This run uses the IHP SG13G2 PDK with a modified .lib file. The gates' delay, capacitance and power values were changed, so the results differ from those of the original IHP SG13G2. The other PDK files (.lef, .gds, wire RC) are unchanged.

`config.mk`:
```
export PLATFORM = ihp-sg13g2
export DESIGN_NAME = seq_det_1011
export DESIGN_NICKNAME = d
export VERILOG_FILES = /design/src/rtl/seq_det_1011.sv
export SDC_FILE = /design/constraint.sdc
export NUM_CORES = 1
export LEC_CHECK = 0
export BUFFER_PORTS_ARGS = -buffer_cell sg13g2_buf_4
export CAP_MARGIN = 20
export CORE_AREA = 18 18 81 84
export CTS_BUF_LIST = sg13g2_buf_2 sg13g2_buf_4 sg13g2_buf_8
export DETAILED_ROUTE_END_ITERATION = 8
export DIE_AREA = 0 0 99 102
export GPL_ROUTABILITY_DRIVEN = 0
export LIB_FILES = /design/modified/sg13g2_stdcell_typ_1p20V_25C.lib
export REMOVE_ABC_BUFFERS = 1
export SYNTH_ARGS = -nofsm -noshare
export SYNTH_HDL_FRONTEND = slang
export SYNTH_SLANG_ARGS = --single-unit
```
`constraint.sdc`:
```
create_clock -name clk -period 3.5 [get_ports clk]
set_clock_uncertainty 0.05 [all_clocks]
set_input_delay 0 -clock clk [delete_from_list [all_inputs] [get_ports clk]]
set_output_delay 0 -clock clk [all_outputs]
set_load 0.01 [all_outputs]
```
`src/rtl/seq_det_1011.sv`:
```
// Moore detector for the serial pattern 1-0-1-1 (oldest bit first), with a saturating
// match counter and a 4-bit history of accepted bits.
module seq_det_1011 #(
    parameter bit          OVERLAP = 1'b1,
    parameter int unsigned CNT_W   = 8
) (
    input  logic             clk,
    input  logic             rst,
    input  logic             din,
    input  logic             din_valid,
    input  logic             cnt_clr,
    output logic             detect,
    output logic [CNT_W-1:0] det_count,
    output logic [3:0]       history,
    output logic [2:0]       state_o
);

    typedef enum logic [2:0] {
        StIdle = 3'd0,
        StS1   = 3'd1,
        StS10  = 3'd2,
        StS101 = 3'd3,
        StDet  = 3'd4
    } state_e;

    state_e             r_state;
    state_e             w_state_d;
    logic               r_detect;
    logic               w_detect_d;
    logic [CNT_W-1:0]   r_count;
    logic [CNT_W-1:0]   w_count_d;
    logic [3:0]         r_history;
    logic [3:0]         w_history_d;
    logic               w_cnt_sat;

    // Next-state logic; illegal codes fall back to idle regardless of din_valid.
    always_comb begin
        w_state_d = r_state;
        unique case (r_state)
            StIdle: begin
                if (din_valid) w_state_d = din ? StS1 : StIdle;
            end
            StS1: begin
                if (din_valid) w_state_d = din ? StS1 : StS10;
            end
            StS10: begin
                if (din_valid) w_state_d = din ? StS101 : StIdle;
            end
            StS101: begin
                if (din_valid) w_state_d = din ? StDet : StS10;
            end
            StDet: begin
                if (din_valid) begin
                    if (din) begin
                        w_state_d = StS1;
                    end else begin
                        w_state_d = OVERLAP ? StS10 : StIdle;
                    end
                end
            end
            default: w_state_d = StIdle;
        endcase
    end

    // A held DET state never re-fires: only an accepted bit can pulse detect.
    always_comb begin
        w_detect_d  = din_valid && (w_state_d == StDet);
        w_history_d = din_valid ? {r_history[2:0], din} : r_history;
    end

    assign w_cnt_sat = (r_count == {CNT_W{1'b1}});

    always_comb begin
        w_count_d = r_count;
        if (cnt_clr) begin
            w_count_d = '0;
        end else if (w_detect_d && !w_cnt_sat) begin
            w_count_d = r_count + CNT_W'(1);
        end
    end

    always_ff @(posedge clk) begin
        if (rst) begin
            r_state   <= StIdle;
            r_detect  <= 1'b0;
            r_count   <= '0;
            r_history <= 4'b0000;
        end else begin
            r_state   <= w_state_d;
            r_detect  <= w_detect_d;
            r_count   <= w_count_d;
            r_history <= w_history_d;
        end
    end

    assign detect    = r_detect;
    assign det_count = r_count;
    assign history   = r_history;
    assign state_o   = r_state;

endmodule

```
`ihp-sg13g2_excerpts/config.mk`:
```
# Excerpt of ihp-sg13g2/config.mk
# The design's config.mk overrides what is set with ?=.
export DONT_USE_CELLS += \
sg13g2_lgcp_1 \
sg13g2_sighold \
sg13g2_slgcp_1 \
sg13g2_dfrbp_2
export CORE_MARGIN ?= 17.5
export PLACE_DENSITY ?= 0.65
export MIN_ROUTING_LAYER    ?= Metal2
export MAX_ROUTING_LAYER    ?= Metal5
```
`ihp-sg13g2_excerpts/tech.lef`:
```
# Excerpt of ihp-sg13g2/lef/sg13g2_tech.lef
LAYER Metal1
  TYPE ROUTING ;
  DIRECTION HORIZONTAL ;
  PITCH 0.42 ;
  WIDTH 0.16 ;
END Metal1
LAYER Metal2
  TYPE ROUTING ;
  DIRECTION VERTICAL ;
  PITCH 0.48 ;
  WIDTH 0.20 ;
END Metal2
LAYER Metal3
  TYPE ROUTING ;
  DIRECTION HORIZONTAL ;
  PITCH 0.42 ;
  WIDTH 0.20 ;
END Metal3
LAYER Metal4
  TYPE ROUTING ;
  DIRECTION VERTICAL ;
  PITCH 0.48 ;
  WIDTH 0.20 ;
END Metal4
LAYER Metal5
  TYPE ROUTING ;
  DIRECTION HORIZONTAL ;
  PITCH 0.42 ;
  WIDTH 0.20 ;
END Metal5
# Excerpt of ihp-sg13g2/lef/sg13g2_stdcell.lef
SITE CoreSite
  CLASS CORE ;
  SIZE 0.48 BY 3.78 ;
END CoreSite
```
`ihp-sg13g2_excerpts/setRC.tcl`:
```
# Excerpt of ihp-sg13g2/setRC.tcl
# kohm/um and pF/um, for estimates until the routed wires are extracted.
set_layer_rc -layer Metal2 -resistance 2.53519E-03 -capacitance 1.69121E-04
set_layer_rc -layer Metal3 -resistance 1.54329E-03 -capacitance 1.82832E-04
set_layer_rc -layer Metal4 -resistance 6.31424E-04 -capacitance 1.66454E-04
set_layer_rc -layer Metal5 -resistance 6.84051E-04 -capacitance 8.57431E-05
set_wire_rc -signal -resistance 2.07259E-03 -capacitance 1.73072E-04
set_wire_rc -clock -resistance 2.48603E-03 -capacitance 1.44812E-04
```
`ihp-sg13g2_excerpts/modified/cells.lib`:
```
/* modified .lib (not the original values) */
/* An excerpt, not the whole library; the values are the modified ones that the flow read. It holds,
   for a selection of cell families, the type with the most instances after synthesis. Some cells of
   the worst setup path after layout are included. Delay tables are given for some arcs of that
   path, cut to the rows and columns near its slews and loads. The other tables are samples, cut to
   their first index points. Other cells, attributes and tables are omitted. */
/* /design/modified/sg13g2_stdcell_typ_1p20V_25C.lib (modified) */
library (sg13g2_stdcell_typ_1p20V_25C) {
  delay_model : table_lookup;
  capacitive_load_unit (1,pf);
  leakage_power_unit : "1pW";
  time_unit : "1ns";
  voltage_unit : "1V";
  nom_voltage : 1.2;
  power_lut_template (POWER_7x7ds1) {
    variable_1 : input_transition_time;
    variable_2 : total_output_net_capacitance;
  }
  lu_table_template (TIMING_DELAY_7x7ds1) {
    variable_1 : input_net_transition;
    variable_2 : total_output_net_capacitance;
  }
  power_lut_template (passive_POWER_7x1ds1) {
    variable_1 : input_transition_time;
  }
  cell (sg13g2_a21oi_1) {
    area : 9.072;
    cell_leakage_power : 57.2385;
    pin (Y) {
      direction : "output";
      function : "!((A1*A2)+B1)";
      max_capacitance : 0.3;
      timing () {
        related_pin : "A1";
        timing_sense : negative_unate;
        timing_type : combinational;
        cell_fall (TIMING_DELAY_7x7ds1) {
          index_1 ("0.0966, 0.174, 0.3294");
          index_2 ("0.001, 0.0234");
          values ( \
            "0.124911, 0.320842", \
            "0.158097, 0.38809", \
            "0.204068, 0.494589" \
          );
        }
      }
      internal_power () {
        related_pin : "B1";
        rise_power (POWER_7x7ds1) {
          index_1 ("0.0186, 0.0966");
          index_2 ("0.001, 0.0234");
          values ( \
            "0.00194021, 0.00232732", \
            "0.00188878, 0.00211201" \
          );
        }
      }
    }
    pin (A1) {
      direction : "input";
      capacitance : 0.0036167;
    }
    pin (A2) {
      direction : "input";
      capacitance : 0.00365939;
    }
    pin (B1) {
      direction : "input";
      capacitance : 0.00345395;
    }
  }
  cell (sg13g2_and3_1) {
    area : 12.7008;
    cell_leakage_power : 60.1314;
    pin (X) {
      direction : "output";
      function : "(A*B*C)";
      max_capacitance : 0.3;
      timing () {
        related_pin : "A";
        timing_sense : positive_unate;
        timing_type : combinational;
        cell_rise (TIMING_DELAY_7x7ds1) {
          index_1 ("0.0186, 0.0966, 0.174");
          index_2 ("0.001, 0.0234, 0.039");
          values ( \
            "0.113275, 0.20854, 0.263933", \
            "0.153342, 0.249251, 0.305007", \
            "0.18251, 0.280353, 0.336137" \
          );
        }
      }
    }
    pin (A) {
      direction : "input";
      capacitance : 0.00271322;
    }
    pin (B) {
      direction : "input";
      capacitance : 0.00269042;
    }
    pin (C) {
      direction : "input";
      capacitance : 0.00269905;
    }
  }
  cell (sg13g2_buf_2) {
    area : 9.072;
    cell_leakage_power : 148.867;
    pin (X) {
      direction : "output";
      function : "A";
      max_capacitance : 0.6;
    }
    pin (A) {
      direction : "input";
      capacitance : 0.00293357;
    }
  }
  cell (sg13g2_dfrbpq_1) {
    area : 48.9888;
    cell_leakage_power : 224.627;
    pin (Q) {
      direction : "output";
      function : "IQ";
      max_capacitance : 0.3;
      timing () {
        related_pin : "CLK";
        timing_sense : non_unate;
        timing_type : rising_edge;
        cell_rise (TIMING_DELAY_7x7ds1) {
          index_1 ("0.0186, 0.0966");
          index_2 ("0.001, 0.0234, 0.039");
          values ( \
            "0.236031, 0.33455, 0.399957", \
            "0.292763, 0.39215, 0.457732" \
          );
        }
      }
    }
    pin (CLK) {
      direction : "input";
      capacitance : 0.00329592;
      internal_power () {
        rise_power (passive_POWER_7x1ds1) {
          index_1 ("0.0186, 0.0966");
          values ( \
            "0.00651761, 0.00628969" \
          );
        }
      }
    }
    pin (D) {
      direction : "input";
      capacitance : 0.00168935;
    }
    pin (RESET_B) {
      direction : "input";
      capacitance : 0.00605313;
    }
    ff (IQ,IQN) {
      clear : "RESET_B'";
      clocked_on : "CLK";
      next_state : "D";
    }
  }
  cell (sg13g2_dlygate4sd3_1) {
    area : 16.3296;
    pin (X) {
      direction : "output";
      function : "A";
      max_capacitance : 0.3;
      timing () {
        related_pin : "A";
        timing_sense : positive_unate;
        timing_type : combinational;
        cell_rise (TIMING_DELAY_7x7ds1) {
          index_1 ("0.0186, 0.0966, 0.174");
          index_2 ("0.001, 0.0234");
          values ( \
            "0.638344, 0.782467", \
            "0.713488, 0.85768", \
            "0.768997, 0.913036" \
          );
        }
        cell_fall (TIMING_DELAY_7x7ds1) {
          index_1 ("0.0966, 0.174");
          index_2 ("0.001, 0.0234");
          values ( \
            "0.743839, 0.88832", \
            "0.810703, 0.955301" \
          );
        }
      }
    }
    pin (A) {
      direction : "input";
      capacitance : 0.00168196;
    }
  }
  cell (sg13g2_inv_1) {
    area : 5.4432;
    cell_leakage_power : 43.4722;
    pin (Y) {
      direction : "output";
      function : "!(A)";
      max_capacitance : 0.3;
      timing () {
        related_pin : "A";
        timing_sense : negative_unate;
        timing_type : combinational;
        cell_rise (TIMING_DELAY_7x7ds1) {
          index_1 ("0.0186, 0.0966, 0.174");
          index_2 ("0.001, 0.0234, 0.039");
          values ( \
            "0.0248833, 0.102725, 0.155046", \
            "0.0481984, 0.154129, 0.208534", \
            "0.0598458, 0.194846, 0.255597" \
          );
        }
      }
    }
    pin (A) {
      direction : "input";
      capacitance : 0.00223661;
    }
  }
  cell (sg13g2_nand2b_1) {
    area : 9.072;
    cell_leakage_power : 79.7432;
    pin (Y) {
      direction : "output";
      function : "!(!A_N*B)";
      max_capacitance : 0.3;
      internal_power () {
        related_pin : "B";
        rise_power (POWER_7x7ds1) {
          index_1 ("0.0186, 0.0966, 0.174");
          index_2 ("0.001, 0.0234, 0.039");
          values ( \
            "0.00185374, 0.00199267, 0.0019689", \
            "0.00172248, 0.00187299, 0.00189491", \
            "0.00184078, 0.00181824, 0.00185145" \
          );
        }
      }
    }
    pin (A_N) {
      direction : "input";
      capacitance : 0.00239913;
    }
    pin (B) {
      direction : "input";
      capacitance : 0.00323715;
    }
  }
  cell (sg13g2_nand4_1) {
    area : 10.8864;
    pin (Y) {
      direction : "output";
      function : "!(A*B*C*D)";
      max_capacitance : 0.3;
      timing () {
        related_pin : "B";
        timing_sense : negative_unate;
        timing_type : combinational;
        cell_fall (TIMING_DELAY_7x7ds1) {
          index_1 ("0.0186, 0.0966");
          index_2 ("0.001, 0.0234, 0.039");
          values ( \
            "0.0933024, 0.326449, 0.486707", \
            "0.127207, 0.368405, 0.529448" \
          );
        }
      }
    }
    pin (A) {
      direction : "input";
      capacitance : 0.003072;
    }
    pin (B) {
      direction : "input";
      capacitance : 0.00322106;
    }
    pin (C) {
      direction : "input";
      capacitance : 0.0032411;
    }
    pin (D) {
      direction : "input";
      capacitance : 0.00320929;
    }
  }
  cell (sg13g2_nor2_1) {
    area : 7.2576;
    cell_leakage_power : 66.3388;
    pin (Y) {
      direction : "output";
      function : "!(A+B)";
      max_capacitance : 0.3;
    }
    pin (A) {
      direction : "input";
      capacitance : 0.00270621;
    }
    pin (B) {
      direction : "input";
      capacitance : 0.00259796;
    }
  }
  cell (sg13g2_nor2b_1) {
    area : 9.072;
    pin (Y) {
      direction : "output";
      function : "!(A+!B_N)";
      max_capacitance : 0.3;
      timing () {
        related_pin : "B_N";
        timing_sense : positive_unate;
        timing_type : combinational;
        cell_fall (TIMING_DELAY_7x7ds1) {
          index_1 ("0.0966, 0.174, 0.3294");
          index_2 ("0.001, 0.0234");
          values ( \
            "0.0895541, 0.14307", \
            "0.109662, 0.16413", \
            "0.137542, 0.194557" \
          );
        }
      }
    }
    pin (A) {
      direction : "input";
      capacitance : 0.0026019;
    }
    pin (B_N) {
      direction : "input";
      capacitance : 0.00201668;
    }
  }
  cell (sg13g2_nor3_1) {
    area : 9.072;
    pin (Y) {
      direction : "output";
      function : "!(A+B+C)";
      max_capacitance : 0.3;
      timing () {
        related_pin : "C";
        timing_sense : negative_unate;
        timing_type : combinational;
        cell_rise (TIMING_DELAY_7x7ds1) {
          index_1 ("0.0186, 0.0966, 0.174");
          index_2 ("0.001, 0.0234");
          values ( \
            "0.0533209, 0.248226", \
            "0.0775302, 0.27676", \
            "0.0935058, 0.306178" \
          );
        }
      }
    }
    pin (A) {
      direction : "input";
      capacitance : 0.00267977;
    }
    pin (B) {
      direction : "input";
      capacitance : 0.00268981;
    }
    pin (C) {
      direction : "input";
      capacitance : 0.0025799;
    }
  }
  cell (sg13g2_o21ai_1) {
    area : 9.072;
    cell_leakage_power : 111.443;
    pin (Y) {
      direction : "output";
      function : "!((A1+A2)*B1)";
      max_capacitance : 0.3;
      timing () {
        related_pin : "A1";
        timing_sense : negative_unate;
        timing_type : combinational;
        cell_rise (TIMING_DELAY_7x7ds1) {
          index_1 ("0.0186, 0.0966, 0.174");
          index_2 ("0.001, 0.0234, 0.039");
          values ( \
            "0.0888992, 0.297424, 0.440209", \
            "0.126813, 0.340523, 0.483684", \
            "0.151466, 0.377407, 0.521093" \
          );
        }
      }
    }
    pin (A1) {
      direction : "input";
      capacitance : 0.00286582;
    }
    pin (A2) {
      direction : "input";
      capacitance : 0.00283951;
    }
    pin (B1) {
      direction : "input";
      capacitance : 0.00272819;
    }
  }
  cell (sg13g2_or2_1) {
    area : 9.072;
    cell_leakage_power : 79.2775;
    pin (X) {
      direction : "output";
      function : "(A+B)";
      max_capacitance : 0.3;
      timing () {
        related_pin : "A";
        timing_sense : positive_unate;
        timing_type : combinational;
        cell_rise (TIMING_DELAY_7x7ds1) {
          index_1 ("0.0186, 0.0966, 0.174");
          index_2 ("0.001, 0.0234");
          values ( \
            "0.0879321, 0.190852", \
            "0.145907, 0.249644", \
            "0.183295, 0.288388" \
          );
        }
      }
    }
    pin (A) {
      direction : "input";
      capacitance : 0.00214781;
    }
    pin (B) {
      direction : "input";
      capacitance : 0.00199849;
    }
  }
  cell (sg13g2_tiehi) {
    area : 7.2576;
    cell_leakage_power : 24.3878;
    pin (L_HI) {
      direction : "output";
      function : "1";
    }
  }
}
```
# results with the modified .lib
* The excerpt's cells in the synthesized netlist *
instances and area
  cell                          number  area (um2)
  dfrbpq_1                      16      783.8
  a21oi_1                       13      117.9
  nor2_1                        8       58.1
  nand2b_1                      7       63.5
  nor3_1                        7       63.5
  nand4_1                       4       43.5
  nor2b_1                       4       36.3
  inv_1                         4       21.8
  and3_1                        3       38.1
  o21ai_1                       3       27.2
  or2_1                         2       18.1
  buf_2                         1       9.1
  tiehi                         1       7.3
  types not in the excerpt (9)  16      161.5
  total                         89      1449.7

* Cell delays on the worst setup path of the routed design *
Extracted parasitics: loads include the wires, and delays are computed at the effective capacitance, not at the whole load.

launch
  path type = in2reg
  input arrival = 0.0000 ns

arcs
  cell           arc       transitions   wire delay to the input (ns)  slew at the input (ns)  load capacitance (pF)  cell delay (ns)  arrival at the output (ns)
  dlygate4sd3_1  A -> X    rise -> rise  0.0000                        0.0000                  0.0053                 0.6481           0.6481
  buf_4          A -> X    rise -> rise  0.0000                        0.0786                  0.0329                 0.2390           0.8871
  nand4_1        B -> Y    rise -> fall  0.0006                        0.0916                  0.0027                 0.1436           1.0312
  dlygate4sd3_1  A -> X    fall -> fall  0.0000                        0.1041                  0.0077                 0.7938           1.8250
  nor3_1         C -> Y    fall -> rise  0.0001                        0.0928                  0.0121                 0.1745           1.9996
  a21oi_1        A1 -> Y   rise -> fall  0.0002                        0.2005                  0.0042                 0.2000           2.1997
  nor2b_1        B_N -> Y  fall -> fall  0.0000                        0.1349                  0.0034                 0.1052           2.3050

end of the path
  arrival time = 2.3051 ns
  required time = 3.7010 ns
  path slack = 1.3959 ns

# results with the modified .lib
==> impl_metrics.env <==
export IMPL_drive_gt1_share_pct=20.5
export IMPL_dieWidth_um=99
export IMPL_crit_start="din_valid"
export IMPL_clk_pin_slew_ns=0.10
export IMPL_cp_start_kind="primary input"
export IMPL_slew_viol_final=0
export IMPL_cts_sinks=16
export IMPL_vias=701
export IMPL_grt_usage_pct=4.05
export IMPL_cts_buffers=5
export IMPL_topRoutingLayerUsed="Metal4"
export IMPL_cellPowerDensity_nw_per_um2=119
export IMPL_io_buffers=20
export IMPL_grt_max_degree=9
export IMPL_via_per_inst=5.31
export IMPL_area_growth_pct=33.9
export IMPL_wl_per_cell_um=19.9
export IMPL_max_freq_mhz=475
export IMPL_worstSkewPairLatency_ns=0.39
export IMPL_drt_total_wl_um=2630
export IMPL_endpoint_kind="flip-flop"
export IMPL_hp_class="in2reg"
export IMPL_first_iter_violations=35
export IMPL_synth_flop_cell="dfrbpq_1"
export IMPL_cts_max_path_buffers=2
export IMPL_ant_nets=0
export IMPL_endpoint="det_count[2]"
export IMPL_synthTopCellsByArea="dfrbpq_1 54%, a21oi_1 8.1%, nand2b_1 4.4%"
export IMPL_dp_hpwl_um=2020
export IMPL_status="finished, final reports clean"
export IMPL_min_period_ns=2.10
export IMPL_dieHeight_um=102
export IMPL_stdcell_area_um2=1940
export IMPL_final_hold_violation_count=0
export IMPL_timing_slew_headroom_pct=88.1
export IMPL_multiInputGateArea_um2=621
export IMPL_r2r_cells=5
export IMPL_drv_fanout=0
export IMPL_synth_area_um2=1450
export IMPL_critPathKind="in2reg"
export IMPL_cp_max_fo=7
export IMPL_synth_top_area_share_pct=54.1
export IMPL_crit_arrival_ns=2.31
export IMPL_ff_latch_area_um2=784
export IMPL_grt_pass1_wl_um=4320
export IMPL_ctsResizeCount=0
export IMPL_cp_required_ns=3.70
export IMPL_fp_dieArea_um2=10100
export IMPL_setup_tns_ns=0
export IMPL_leakage_nw=63.2
export IMPL_wl_metal4_um=32
export IMPL_syn_avg_cell_area_um2=16.3
export IMPL_p_total_uw=231
export IMPL_ys_seq_area_share_pct=54.1
export IMPL_antenna_found_initial=0
export IMPL_synthCells=89
export IMPL_setup_violations=0
export IMPL_cts_max_level=2
export IMPL_route_detailed_drc=0
export IMPL_postPlaceCellArea_um2=1850
export IMPL_n_tap_cell=0
export IMPL_grt_pass1_vias=714
export IMPL_rsz0062_at_grt="no"
export IMPL_worstMarginPinSlew_ns=0.298
export IMPL_ys_seq_elements=16
export IMPL_yosysMostFrequentCell="dfrbpq_1"
export IMPL_r2r_start="det_count[0]"
export IMPL_wl_metal3_um=1170
export IMPL_ys_warn_count=1
export IMPL_peakVddDrop_uv=495
export IMPL_cts_tree="done"
export IMPL_layout_nets=139
export IMPL_overflow=0
export IMPL_dr_pass1_iters=4
export IMPL_ios=21
export IMPL_fp_row_count=17
export IMPL_synth_common_cells="16 x dfrbpq_1, 13 x a21oi_1, 8 x nor2_1, 7 x nand2b_1, 7 x nor3_1"
export IMPL_holdWs_ns=0.0332
export IMPL_synth_cell_types=22
export IMPL_yosysTopAreaCell="dfrbpq_1"
export IMPL_finalCritPeriodShare_pct=60.1
export IMPL_rr_endpoint="det_count[2]"
export IMPL_cts_root_buffer="buf_2"
export IMPL_diodes=0
export IMPL_max_cap_violations=0
export IMPL_initial_core_util_pct=36.2
export IMPL_reg2reg_slack_ns=1.45
export IMPL_n_fill_cell=248
export IMPL_drt_metal2_wl_um=1420
export IMPL_fp_coreArea_um2=4010
-- power by group --
part | internal [mW] | switching [mW] | total (mW)
logic | 0.00753 | 0.00859 | 0.0161
clock network | 0.0246 | 0.0440 | 0.0686
registers | 0.144 | 0.00135 | 0.146
total | 0.177 | 0.0539 | 0.231
-- metrics by stage --
step	cells	setup slack, ns	util (%)
floorplan	102	2.17	-
global placement	124	2.07	46.1
detailed placement	124	2.01	46.1
CTS	132	1.40	48.4
global route	132	1.28	48.4
finish	132	1.40	48.4
-- per-layer routing --
metal | global-route usage, % | up-vias
Metal1 | - | 390
Metal3 | 6.58 | 11
Metal5 | 0 | -
Metal4 | 0 | 0
Metal2 | 9.92 | 300
-- cell usage in the layout, fill, tap and decap left out --
master         Yosys  routed
nor2_1             8       8
tiehi              1      16
buf_4              0      20
nand3_1            2       2
a21o_1             1       1
buf_2              1       5
nor2b_1            4       4
and4_1             2       2
buf_1              1       2
or2_1              2       2
nor3_1             7       7
nand2_1            5       5
nand2b_1           7       7
or2_2              1       1
and3_1             3       3
dfrbpq_1          16      16
nand3b_1           1       1
and2_1             2       2
inv_1              4       4
a21oi_1           13      13
o21ai_1            3       3
nor3_2             1       1
nand4_1            4       4
dlygate4sd3_1      0       3
-- critical path: stages --
cell and delay [ns]:
dlygate4sd3_1 0.65, buf_4 0.24, nand4_1 0.14, dlygate4sd3_1 0.79
nor3_1 0.17, a21oi_1 0.20, nor2b_1 0.11
-- cell families after synthesis --
| logic type | synth area share, % |
|---|---|
| buffers and inverters | 2.63 |
| AOI/OAI and AO/OA | 10.9 |
| and+or+nand+nor | 31.9 |
| other | 0.501 |
| DFF | 54.1 |
-- final cells by class --
cell class / instances / area share, %
multi-input cells: 66 / 32.0
inverters: 4 / 1.12
repair buffers: 25 / 18.2
flip-flops and latches: 16 / 40.4
tie cells: 16 / 5.98
clock buffers: 5 / 2.34
-- repair_timing --
| action | 4_1_cts | 5_1_grt |
|---|---|---|
| endpoints found under the hold margin | 4 | 0 |
| setup buffers | 0 | 0 |
| hold buffers | 3 | 0 |
-- worst min path at each step --
stage               startpoint           end  depth (start not counted)
finish                 cnt_clr  det_count[5]                          3
global route           cnt_clr  det_count[5]                          3
CTS                    cnt_clr  det_count[6]                          3
detailed placement      detect        detect                          1
global placement        detect        detect                          1
floorplan                  rst        detect                          1
-- sequential cells by signal, summed over array words and instances, names as in the netlist --
register and cells:
det_count 8, detect 1, history 4, state_o 3
No activity file was read; power rests on OpenSTA's default activity.
